## src/rtl/prio_dec.sv

```systemverilog
// prio_dec: turns a bit index back into a one-hot vector and a fill mask through a two-stage valid/ready pipeline.
// Optional fill-mask datapath is built only when PRIO_DEC_MASK_EN is defined; otherwise mask reads zero.
module prio_dec #(
    parameter int WIDTH_LOG = 4,
    localparam int WIDTH = 1 << WIDTH_LOG
) (
    input  logic             clk,
    input  logic             rst,
    input  logic             in_valid,
    output logic             in_ready,
    input  logic [7:0]       idx,
    output logic             out_valid,
    input  logic             out_ready,
    output logic [WIDTH-1:0] onehot,
    output logic [WIDTH-1:0] mask,
    output logic             err,
    output logic [7:0]       err_cnt
);

    localparam logic [WIDTH:0] ONE_W = {{WIDTH{1'b0}}, 1'b1};
    localparam logic [8:0]     LIMIT = 9'(WIDTH);

    logic             advance;
    logic             s1_valid_q, s1_valid_d;
    logic [7:0]       s1_idx_q, s1_idx_d;
    logic             s1_err_q, s1_err_d;
    logic             out_valid_q, out_valid_d;
    logic [WIDTH-1:0] onehot_q, onehot_d;
    logic             err_q, err_d;
    logic [7:0]       err_cnt_q, err_cnt_d;
    logic [WIDTH:0]   onehot_full;
    logic             unused_top;

`ifdef PRIO_DEC_MASK_EN
    logic [WIDTH-1:0] mask_q, mask_d;
    logic [WIDTH:0]   mask_full;

    // Shifts stay WIDTH+1 bits wide so idx=HI yields all ones without wrap.
    assign mask_full  = ((ONE_W << 1) << s1_idx_q) - ONE_W;
    assign unused_top = onehot_full[WIDTH] ^ mask_full[WIDTH];
    assign mask       = mask_q;
`else
    assign unused_top = onehot_full[WIDTH];
    assign mask       = '0;
`endif

    assign onehot_full = ONE_W << s1_idx_q;
    assign in_ready    = advance || !s1_valid_q;
    assign out_valid   = out_valid_q;
    assign onehot      = onehot_q;
    assign err         = err_q;
    assign err_cnt     = err_cnt_q;

    always_comb begin
        advance     = !out_valid_q || out_ready;
        s1_valid_d  = s1_valid_q;
        s1_idx_d    = s1_idx_q;
        s1_err_d    = s1_err_q;
        out_valid_d = out_valid_q;
        onehot_d    = onehot_q;
        err_d       = err_q;
        err_cnt_d   = err_cnt_q;
`ifdef PRIO_DEC_MASK_EN
        mask_d      = mask_q;
`endif

        // Range check uses all 8 index bits before any truncation.
        if (in_ready) begin
            s1_valid_d = in_valid;
            if (in_valid) begin
                s1_idx_d = idx;
                s1_err_d = ({1'b0, idx} >= LIMIT);
            end
        end

        if (advance) begin
            out_valid_d = s1_valid_q;
            if (s1_valid_q) begin
                err_d    = s1_err_q;
                onehot_d = s1_err_q ? '0 : onehot_full[WIDTH-1:0];
`ifdef PRIO_DEC_MASK_EN
                mask_d   = s1_err_q ? '0 : mask_full[WIDTH-1:0];
`endif
            end
        end

        if (out_valid_q && out_ready && err_q && (err_cnt_q != 8'hFF)) begin
            err_cnt_d = err_cnt_q + 8'd1;
        end
    end

    always_ff @(posedge clk) begin
        if (rst) begin
            s1_valid_q  <= 1'b0;
            s1_idx_q    <= '0;
            s1_err_q    <= 1'b0;
            out_valid_q <= 1'b0;
            onehot_q    <= '0;
            err_q       <= 1'b0;
            err_cnt_q   <= '0;
`ifdef PRIO_DEC_MASK_EN
            mask_q      <= '0;
`endif
        end else begin
            s1_valid_q  <= s1_valid_d;
            s1_idx_q    <= s1_idx_d;
            s1_err_q    <= s1_err_d;
            out_valid_q <= out_valid_d;
            onehot_q    <= onehot_d;
            err_q       <= err_d;
            err_cnt_q   <= err_cnt_d;
`ifdef PRIO_DEC_MASK_EN
            mask_q      <= mask_d;
`endif
        end
    end

endmodule

```

## config.mk

```make
export PLATFORM = asap7
export DESIGN_NAME = prio_dec
export DESIGN_NICKNAME = d
export VERILOG_FILES = /design/src/rtl/prio_dec.sv
export SDC_FILE = /design/constraint.sdc
export NUM_CORES = 1
export LEC_CHECK = 0
export ABC_CLOCK_PERIOD_IN_PS = 220
export BUFFER_PORTS_ARGS = -buffer_cell BUFx4_ASAP7_75t_R
export CAP_MARGIN = 5
export CORE_MARGIN = 1
export CORE_UTILIZATION = 54
export CORNER = BC
export CTS_BUF_LIST = BUFx2_ASAP7_75t_R
export DETAILED_ROUTE_END_ITERATION = 16
export PLACE_DENSITY = 0.84
export SKIP_CTS_REPAIR_TIMING = 1
export SLEW_MARGIN = 20
export SYNTH_ARGS = -nofsm -noshare
export SYNTH_HDL_FRONTEND = slang
export SYNTH_SLANG_ARGS = --single-unit
export TNS_END_PERCENT = 100
```

## constraint.sdc

```tcl
# times in ps, capacitances in fF
create_clock -name clk -period 220 [get_ports clk]
set_clock_uncertainty 15 [all_clocks]
set_input_delay 44 -clock clk [delete_from_list [all_inputs] [get_ports clk]]
set_output_delay 44 -clock clk [all_outputs]
set_load 0.5 [all_outputs]
```

Word-level counts from Yosys, hierarchy flattened
Cells that the tools add are included.

word-level totals
  flip-flop bits (word level) = 36
  logic and storage cells = 21

cells by class
  add/subtract/negate cells = 1
  order comparisons = 1
  equality and inequality tests = 1
  shift operators = 1
  mux-type cells = 1
  reduce and logical (&&, ||, !) cells = 9

operator list
  operator                                                               number
  16-bit two-way mux                                                     1
  1-bit by 8-bit left shift with 16-bit output, first input constant     1
  8-bit by 1-bit adder with 8-bit output, second input constant          1
  8-bit by 5-bit >= comparator with 1-bit output, second input constant  1
  8-bit inequality test, second input constant                           1
  2-bit AND reduction                                                    2
  1-bit logical AND                                                      3
  1-bit logical NOT                                                      2
  1-bit logical OR                                                       2

Depth between registers and ports, before layout
Gate-level depths: netlist of the first run.

  depth after elaboration = 4
  mapped depth = 6

Worst setup path after synthesis of the first run
OpenSTA, ideal clock, no wires.

  path type = flip-flop to flip-flop
  start = register out_valid_q, in the netlist out_valid
  end = register s1_idx_q[6]
  library setup time = 10.1 ps
  arrival = 154.0 ps
  setup slack = 40.9 ps
  stages on the path, launching flop included = 7
  path buffers = 2
  period minus slack after synthesis = 179.1 ps
  cells stage by stage = DFFHQNx1 OR3x1 BUFx3 NAND2x2 BUFx3 NAND2x1 OA211x2

on the way
  word-level cells in the longest chain between the ends = 4

RTL lines
  element                        RTL line  text
  start: declaration             27        logic out_valid_q, out_valid_d;
  start signal: assignment       108       out_valid_q <= out_valid_d;
  1-bit logical NOT              55        advance = !out_valid_q || out_ready;
  1-bit logical OR               55
  1-bit logical OR               48        assign in_ready = advance || !s1_valid_q;
  via in_ready                   10        output logic in_ready,
  2-bit AND reduction (no line)  n/a
  end signal: assignment         106       s1_idx_q <= s1_idx_d;
  end: declaration               25        logic [7:0] s1_idx_q, s1_idx_d;

The timed path passes the listed nets, and every way through them passes these cells.
A chain may end at the register's enable or synchronous reset.

Final worst setup path of the first run
  start = register out_valid_q, in the netlist out_valid
  end = output in_ready

on the way
  word-level cells in the longest chain between the ends = 3

RTL lines
  element            RTL line
  1-bit logical NOT  55
  1-bit logical OR   55
  1-bit logical OR   48
  end: declaration   10

Every way passes these cells.

==> results.txt, run 1 <==
DP HPWL: 324 um
Worst relative slew slack: 79.4%
Reg clk slew, reported paths: 26 ps
# IOs: 55
Fin crit share: 97.3%
Pwr per Cell Area: 15000 nW/um2
Clock tree buffer depth: 2
Pleak: 16.6 nW
CP max-delay cell: DFFHQNx2
GR Util M4: 2.85%
Grt ovf: 0
Synth Cell Area: 23.2 um2
Sequential cell area: 10.5 um2
Grt M3 use: 13.6%
Synth top area share: 45.2%
Register area share after synthesis: 45.2%
Critical Path Max Stage Delay: 52 ps
Crit-path max FO: 6
Gr usage total: 6.76%
Mean Syn Cell Area: 0.127 um2
WL M3: 202 um
Grt peak-use layer: M3
Post-synth ARST share: 0%
Die width: 8.56 um
WP data required: 161 ps
Measured slew at the worst slew-check pin: 65.8 ps
Hold Path Depth: 2
Worst setup EP type: output port
Via density per instance: 5.90
H-tree level count: 2
Chip height: 8.56 um
Fin crit period: 214 ps
DRT antenna net count: 0
First-pass iteration count of the detailed router: 2
Worst reg2reg path depth: 4
DP Cell Count: 260
Skew-Pair Late Insertion Delay: 38 ps
First-pass GRT wire length: 659 um
Fin util: 70.3%
Largest area contributor in the netlist: DFFHQNx1
Die area: 73.2 um2
Crit-path cells: OR3x1 -> BUFx3 -> BUFx4
R2r setup slk: 33 ps
Yosys cell types: 25
Crit Path Class: flip-flop to output port
Core Area: 40.2 um2
Quantity of I/O buffers inserted on ports: 38
Top post-synthesis cells by area: DFFHQNx1 (45%), OAI22x1 (10%), INVx1 (7.0%)
Residual DRC count: 0
Hold Path Class: input port to flip-flop
Yosys reg bits: 36
Drt total wl: 409 um
Max Slew Vio Count: 0
Yosys warning count: 1
Routed wl M4: 35 um
WL per Instance: 1.51 um
Syn Inst Count: 183
Post-route insts no fill: 271
Share of layout cells above drive strength 1: 30.7%
# fillers: 224
Vias in the first global route: 1549
CP startpoint kind: flip-flop
Total number of vias: 1599
Outcome: complete, no violations
Number of clock sinks: 36
Setup TNS: 0 ps
Area delta synth->final: 21.8%
Final Setup Violations: 0
Gpl congestion: 0.526
WP data arrival: 155 ps
Achievable frequency: 4670 MHz
ANT cells: 0
Area of the multi-input gates: 9.23 um2
Max-Cap Viols: 0
Unrepaired setup endpoints after global routing: false
Root Buffer: BUFx2
Row cnt: 23
# nets final: 236
Wl on M2: 151 um
Leading register cell type out of synthesis: DFFHQNx1
Largest net degree at the start of global routing: 17
Min Hold Slack: 6.53 ps
Drt initial violations: 10
CTS tree: built
Initial core utilization: 57.7%
Fin. Hold Viols: 0
Peak VDD IR: 5.39 mV
Total CTS buffers: 5
M2 Use GR: 13.5%
[cells in the final DEF (no fill, tap or decap), drive strengths merged, types with 5 or more instances in the layout]
cell type	Yosys	layout
DFFHQN	36	36
BUF	24	48
AO21	9	9
OA211	10	10
AND3	5	5
OR3	9	9
TIELO	1	16
OAI22	16	16
INV	37	40
NAND2	13	13
[layer usage]
layer  vias to the layer above  share of wire [%]
M4                          36                8.6
M2                         812                 37
M6                           0                  0
M1                         660                  -
M7                           -                  0
M3                          91                 49
M5                           0                4.9
[flip-flops by register name, summed over array words and instances, names as in the netlist]
signal and flops:
err 1, onehot 16, s1_valid_q 1, s1_idx_q 8
out_valid 1, err_cnt 8, s1_err_q 1
[final timing paths]
| check | start | endpoint |
|---|---|---|
| worst max-delay path | out_valid | in_ready |
| worst min-delay path | rst | err_cnt[7] |
| worst max register to register | err_cnt[2] | err_cnt[7] |
| worst min register to register | onehot[2] | onehot[2] |
[cells in the mapped netlist (2+ instances only)]
library cell and instances:
INVx1 37, DFFHQNx1 36, BUFx2 19, OAI22x1 16, NAND2x1 12, OA211x2 10, AO21x1 9, OR3x1 9
BUFx3 5, AND3x1 4, AOI21x1 4, NOR2x1 4, AND4x1 3, AND5x1 2, OA21x2 2, OR5x1 2
[area by class of cell]
type                            instances  share of cell area (%)
Clock buffer                            5                    1.29
Tie cell                               16                    2.48
Multi-Input combinational cell         85                    32.6
Timing Repair Buffer                   43                    15.3
Clock inverter                          3                   0.670
Inverter                               37                    5.72
Tap cell                               46                    4.74
Sequential cell                        36                    37.2
[worst max-delay path, delay by kind of cell, from the launching register on]
family / cells / cell delay [ps]
buf+inv: 2 / 37
flops: 1 / 52
simple gates: 1 / 26
[cells by family (layout without fill, tap and decap cells)]
family                 count (synthesis)  after routing  share of synthesized area, %
AND/OR/NAND/NOR                       42             42                          17.1
buffers and inverters                 61             88                          14.8
other                                  1             16                         0.188
AO/OA/AOI/OAI                         43             43                          22.6
flip-flops                            36             36                          45.2
[metrics by stage]
| step | setup slack, ps | power [mW] | cell area (um2) |
|---|---|---|---|
| after floorplan | 40.9 | 0.307 | 23.9 |
| after global routing | 1.31 | 0.434 | 28.3 |
| after detailed placement | 29.4 | 0.313 | 27.4 |
| after global placement | 29.9 | 0.312 | 27.4 |
| after CTS | -5.81 | 0.424 | 28.0 |
| final | 5.91 | 0.425 | 28.3 |
[power breakdown]
part	total, mW	switching [mW]	internal [mW]	leakage (nW)
sequential	0.257	0.00563	0.252	5.93
combinational	0.0478	0.0257	0.0221	10.3
clock	0.120	0.0838	0.0362	0.332
Power figures use the tool's default switching activity.
==> run 2, diff against run 1 <==
--- a/config.mk
+++ b/config.mk
@@ -9,11 +9,11 @@
 export BUFFER_PORTS_ARGS = -buffer_cell BUFx4_ASAP7_75t_R
 export CAP_MARGIN = 5
 export CORE_MARGIN = 1
-export CORE_UTILIZATION = 54
+export CORE_UTILIZATION = 50
 export CORNER = BC
 export CTS_BUF_LIST = BUFx2_ASAP7_75t_R
 export DETAILED_ROUTE_END_ITERATION = 16
-export PLACE_DENSITY = 0.84
+export PLACE_DENSITY = 0.79
 export SKIP_CTS_REPAIR_TIMING = 1
 export SLEW_MARGIN = 20
 export SYNTH_ARGS = -nofsm -noshare
==> results.txt, run 2 (synthesis results as in run 1) <==
Achievable frequency: 4750 MHz
Sw Pwr: 109 uW
Vias in the first global route: 1485
Final Setup Violations: 0
ANT cells: 0
Drt initial violations: 33
WL per Instance: 1.39 um
Switching share of total power: 25.6%
Residual DRC count: 0
H-tree level count: 2
Share of layout cells above drive strength 1: 31.0%
Sequential share of power: 60.2%
CP startpoint kind: flip-flop
CP max-delay cell: DFFHQNx2
FF-to-FF End: err_cnt[7]
Commonest non-fill, non-tap cell in the layout: BUFx4
First-pass GRT wire length: 629 um
Unrepaired setup endpoints after global routing: false
Number of clock sinks: 36
Worst Hold Endpoint: s1_valid_q
Fin crit share: 95.7%
Max-Cap Viols: 0
Fin crit period: 211 ps
Dpl cell area: 27.6 um2
Pleak: 16.8 nW
# fillers: 258
Area of the multi-input gates: 9.23 um2
Total CTS buffers: 5
Crit-path max FO: 6
Fin util: 65.1%
Area delta synth->final: 22.7%
Outcome: complete, no violations
R2r setup slk: 35 ps
WP data required: 161 ps
Commonest non-fill, non-tap cells in the layout: BUFx4 (38), INVx1 (37), DFFHQNx1 (35), OAI22x1 (16), TIELOx1 (16)
Via density per instance: 5.61
Reg clk slew, reported paths: 23 ps
Measured slew at the worst slew-check pin: 66.4 ps
Clock tree buffer depth: 2
Gr usage total: 6.39%
Gpl congestion: 0.491
Post-route insts no fill: 274
DRT antenna net count: 0
Worst setup EP type: output port
Crit Path Class: flip-flop to output port
Grt ovf: 0
Combinational Power Share: 11.3%
Die area: 77.7 um2
Sequential cell area: 10.5 um2
Worst reg2reg path depth: 4
Min-delay src: rst
Chip height: 8.81 um
DP Cell Count: 263
CTS tree: built
Peak VDD IR: 3.02 mV
Critical Path Max Stage Delay: 50 ps
Hold Path Depth: 2
WP data arrival: 152 ps
Largest net degree at the start of global routing: 16
Worst relative slew slack: 79.3%
Fin. Hold Viols: 0
Root Buffer: BUFx2
Hold Path Class: input port to flip-flop
Total number of vias: 1537
Crit-path cells: OR3x1 -> BUFx3 -> BUFx4
Design area: 28.5 um2
Core Area: 43.7 um2
Die width: 8.81 um
Row cnt: 24
Max Slew Vio Count: 0
Initial core utilization: 53.1%
Internal power: 318 uW
Quantity of I/O buffers inserted on ports: 38
Max reg flops: 16
DP HPWL: 307 um
Skew-Pair Late Insertion Delay: 37 ps
Clock power share: 28.5%
# nets final: 237
First-pass iteration count of the detailed router: 2
Pwr per Cell Area: 15000 nW/um2
# IOs: 55
Drt total wl: 382 um
Reg2reg start: err_cnt[2]
Min Hold Slack: 8.22 ps
==> run 2: cell types whose count changed in the layout (fill, tap and decap cells not counted), sizes merged <==
cell  delta
BUF      +3
INV      -2
==> run 2: worst max-delay path by stage <==
| stage | startpoint | to | slack (ps) |
|---|---|---|---|
| detailed placement | out_ready | in_ready | 29 |
| global placement | out_ready | in_ready | 30 |
| finish | out_valid | in_ready | 9 |
| floorplan | out_valid | s1_idx_q[6] | 41 |
| CTS | out_valid | in_ready | -5 |
| global route | out_valid | in_ready | 4 |
==> run 2: critical path: cells and delay by family, from the launching register on <==
kind                   cells  cell delay (ps)
flip-flops                 1               50
AND/OR/NAND/NOR            1               26
buffers and inverters      2               37
==> run 2: area by class of cell <==
type / count / area share [%]
Sequential cell: 36 / 36.9
Multi-Input combinational cell: 85 / 32.4
Timing Repair Buffer: 44 / 15.7
Inverter: 37 / 5.68
Tap cell: 48 / 4.91
Tie cell: 16 / 2.46
Clock buffer: 7 / 1.79
Clock inverter: 1 / 0.205
==> run 2: per-stage QoR <==
stage	total power, mW	setup TNS [ps]	worst slack (ps)
2_1_floorplan	0.307	0	40.9
3_5_place_dp	0.314	0	29.2
4_1_cts	0.428	-5.30	-5.30
6_report	0.427	0	9.44
5_1_grt	0.440	0	3.61
3_3_place_gp	0.313	0	29.9
==> run 2: per-layer routing <==
metal	up-vias	track usage [%]	wire length (um)
M1	662	-	-
M2	764	13.5	151
M3	81	11.6	170
M4	30	3.14	37
M5	0	3.29	24
M6	0	0	0
M7	-	0	0
==> run 2: power by group through the flow <==
stage	registers [mW]	logic (mW)	clock network, mW
after floorplan	0.267	0.0400	0
after global placement	0.267	0.0463	0
after detailed placement	0.267	0.0465	0
after CTS	0.257	0.0466	0.124
after global routing	0.258	0.0506	0.131
final	0.257	0.0483	0.122
==> run 3, diff against run 2 <==
--- a/config.mk
+++ b/config.mk
@@ -13,6 +13,7 @@
 export CORNER = BC
 export CTS_BUF_LIST = BUFx2_ASAP7_75t_R
 export DETAILED_ROUTE_END_ITERATION = 16
+export MAX_ROUTING_LAYER = M5
 export PLACE_DENSITY = 0.79
 export SKIP_CTS_REPAIR_TIMING = 1
 export SLEW_MARGIN = 20
==> results.txt, run 3 (synthesis results as in run 1) <==
Hold Path Depth: 2
Die width: 8.81 um
Skew-Pair Late Insertion Delay: 38 ps
Worst Hold Endpoint: err
ANT cells: 0
Sequential cell area: 10.5 um2
Crit-path cells: OR3x1 -> BUFx3 -> BUFx4
Die area: 77.7 um2
Chip height: 8.81 um
Worst relative slew slack: 78.8%
Crit-path max FO: 6
Gpl congestion: 0.517
Quantity of I/O buffers inserted on ports: 38
CP Buf/Inv Count: 2
WP data arrival: 151 ps
Row cnt: 24
Share of layout cells above drive strength 1: 30.7%
DRT antenna net count: 0
Worst setup EP type: output port
Clock power share: 28.7%
Vias in the first global route: 1472
Drt total wl: 377 um
Total number of vias: 1554
Design area: 28.4 um2
Worst reg2reg path depth: 4
Fin util: 64.9%
CP max-delay cell: DFFHQNx2
Max Slew Vio Count: 0
Drt initial violations: 7
Achievable frequency: 4760 MHz
Sw Pwr: 113 uW
Sequential share of power: 60.2%
Total CTS buffers: 5
Grt ovf: 0
Number of clock sinks: 36
Clock tree buffer depth: 2
Combinational Power Share: 11.1%
WP data required: 161 ps
Commonest non-fill, non-tap cell in the layout: BUFx4
Final Setup Violations: 0
Unrepaired setup endpoints after global routing: false
Outcome: complete, no violations
Hold Path Class: input port to flip-flop
Root Buffer: BUFx2
Max reg flops: 16
Critical Path Max Stage Delay: 50 ps
Crit-path leading delay family: flip-flops
Setup TNS: 0 ps
Max-Cap Viols: 0
Reg2reg start: err_cnt[2]
R2r setup slk: 35 ps
Initial core utilization: 53.1%
First-pass iteration count of the detailed router: 2
# IOs: 55
Dpl cell area: 27.6 um2
Largest net degree at the start of global routing: 16
Place WS: 29.0 ps
Internal power: 314 uW
First-pass GRT wire length: 627 um
Gr usage total: 8.22%
Area delta synth->final: 22.4%
CTS tree: built
Min-delay src: rst
WL per Instance: 1.38 um
Crit Path Class: flip-flop to output port
Via density per instance: 5.69
PnR worst setup slack: 10.0 ps
Pleak: 16.7 nW
FF-to-FF End: err_cnt[7]
CP startpoint kind: flip-flop
Fin crit share: 95.4%
DP HPWL: 307 um
Area of the multi-input gates: 9.23 um2
Reg clk slew, reported paths: 24 ps
H-tree level count: 2
Commonest non-fill, non-tap cells in the layout: BUFx4 (38), INVx1 (37), DFFHQNx1 (35), OAI22x1 (16), TIELOx1 (16)
Fin. Hold Viols: 0
Fin crit period: 210 ps
Peak VDD IR: 3.86 mV
# nets final: 236
# fillers: 259
Residual DRC count: 0
Measured slew at the worst slew-check pin: 67.9 ps
Switching share of total power: 26.5%
Core Area: 43.7 um2
Pwr per Cell Area: 15000 nW/um2
## run 3: cell types whose count changed in the layout (fill, tap and decap cells not counted), sizes merged
cell	before	now
INV	38	39
BUF	51	49
## run 3: worst max path at each step
stage / endpoint / cells past startpoint / from / slack (ps)
detailed placement: in_ready / 4 / out_ready / 29
global route: in_ready / 3 / out_valid / 5
CTS: in_ready / 3 / out_valid / -6
global placement: in_ready / 4 / out_ready / 30
finish: in_ready / 3 / out_valid / 10
floorplan: s1_idx_q[6] / 6 / out_valid / 41
## run 3: power groups by stage
stage / Combinational, mW / Sequential (mW) / Clock, mW
floorplan: 0.0400 / 0.267 / 0
global placement: 0.0463 / 0.267 / 0
detailed placement: 0.0465 / 0.267 / 0
CTS: 0.0465 / 0.257 / 0.124
global route: 0.0500 / 0.258 / 0.132
finish: 0.0476 / 0.257 / 0.123
## run 3: layout make-up
cell class	instances	share of cell area, %
Clock buffer	6	1.54
Clock inverter	2	0.462
Inverter	37	5.70
Multi-Input combinational cell	85	32.5
Sequential cell	36	37.0
Tap cell	48	4.93
Tie cell	16	2.46
Timing Repair Buffer	43	15.4
## run 3: layer usage
layer,track usage (%),routed length (um),vias up
M7,-,0,-
M3,11.6,173,74
M4,2.02,26,31
M6,-,0,0
M5,3.12,21,0
M2,14.2,155,789
M1,-,-,660
## run 3: per-stage QoR
stage,hold slack [ps],std cells,total power [mW]
after floorplan,19.5,198,0.307
after global routing,6.38,273,0.440
after global placement,20.2,263,0.313
after detailed placement,20.4,263,0.314
final,7.79,273,0.427
after CTS,7.15,271,0.428
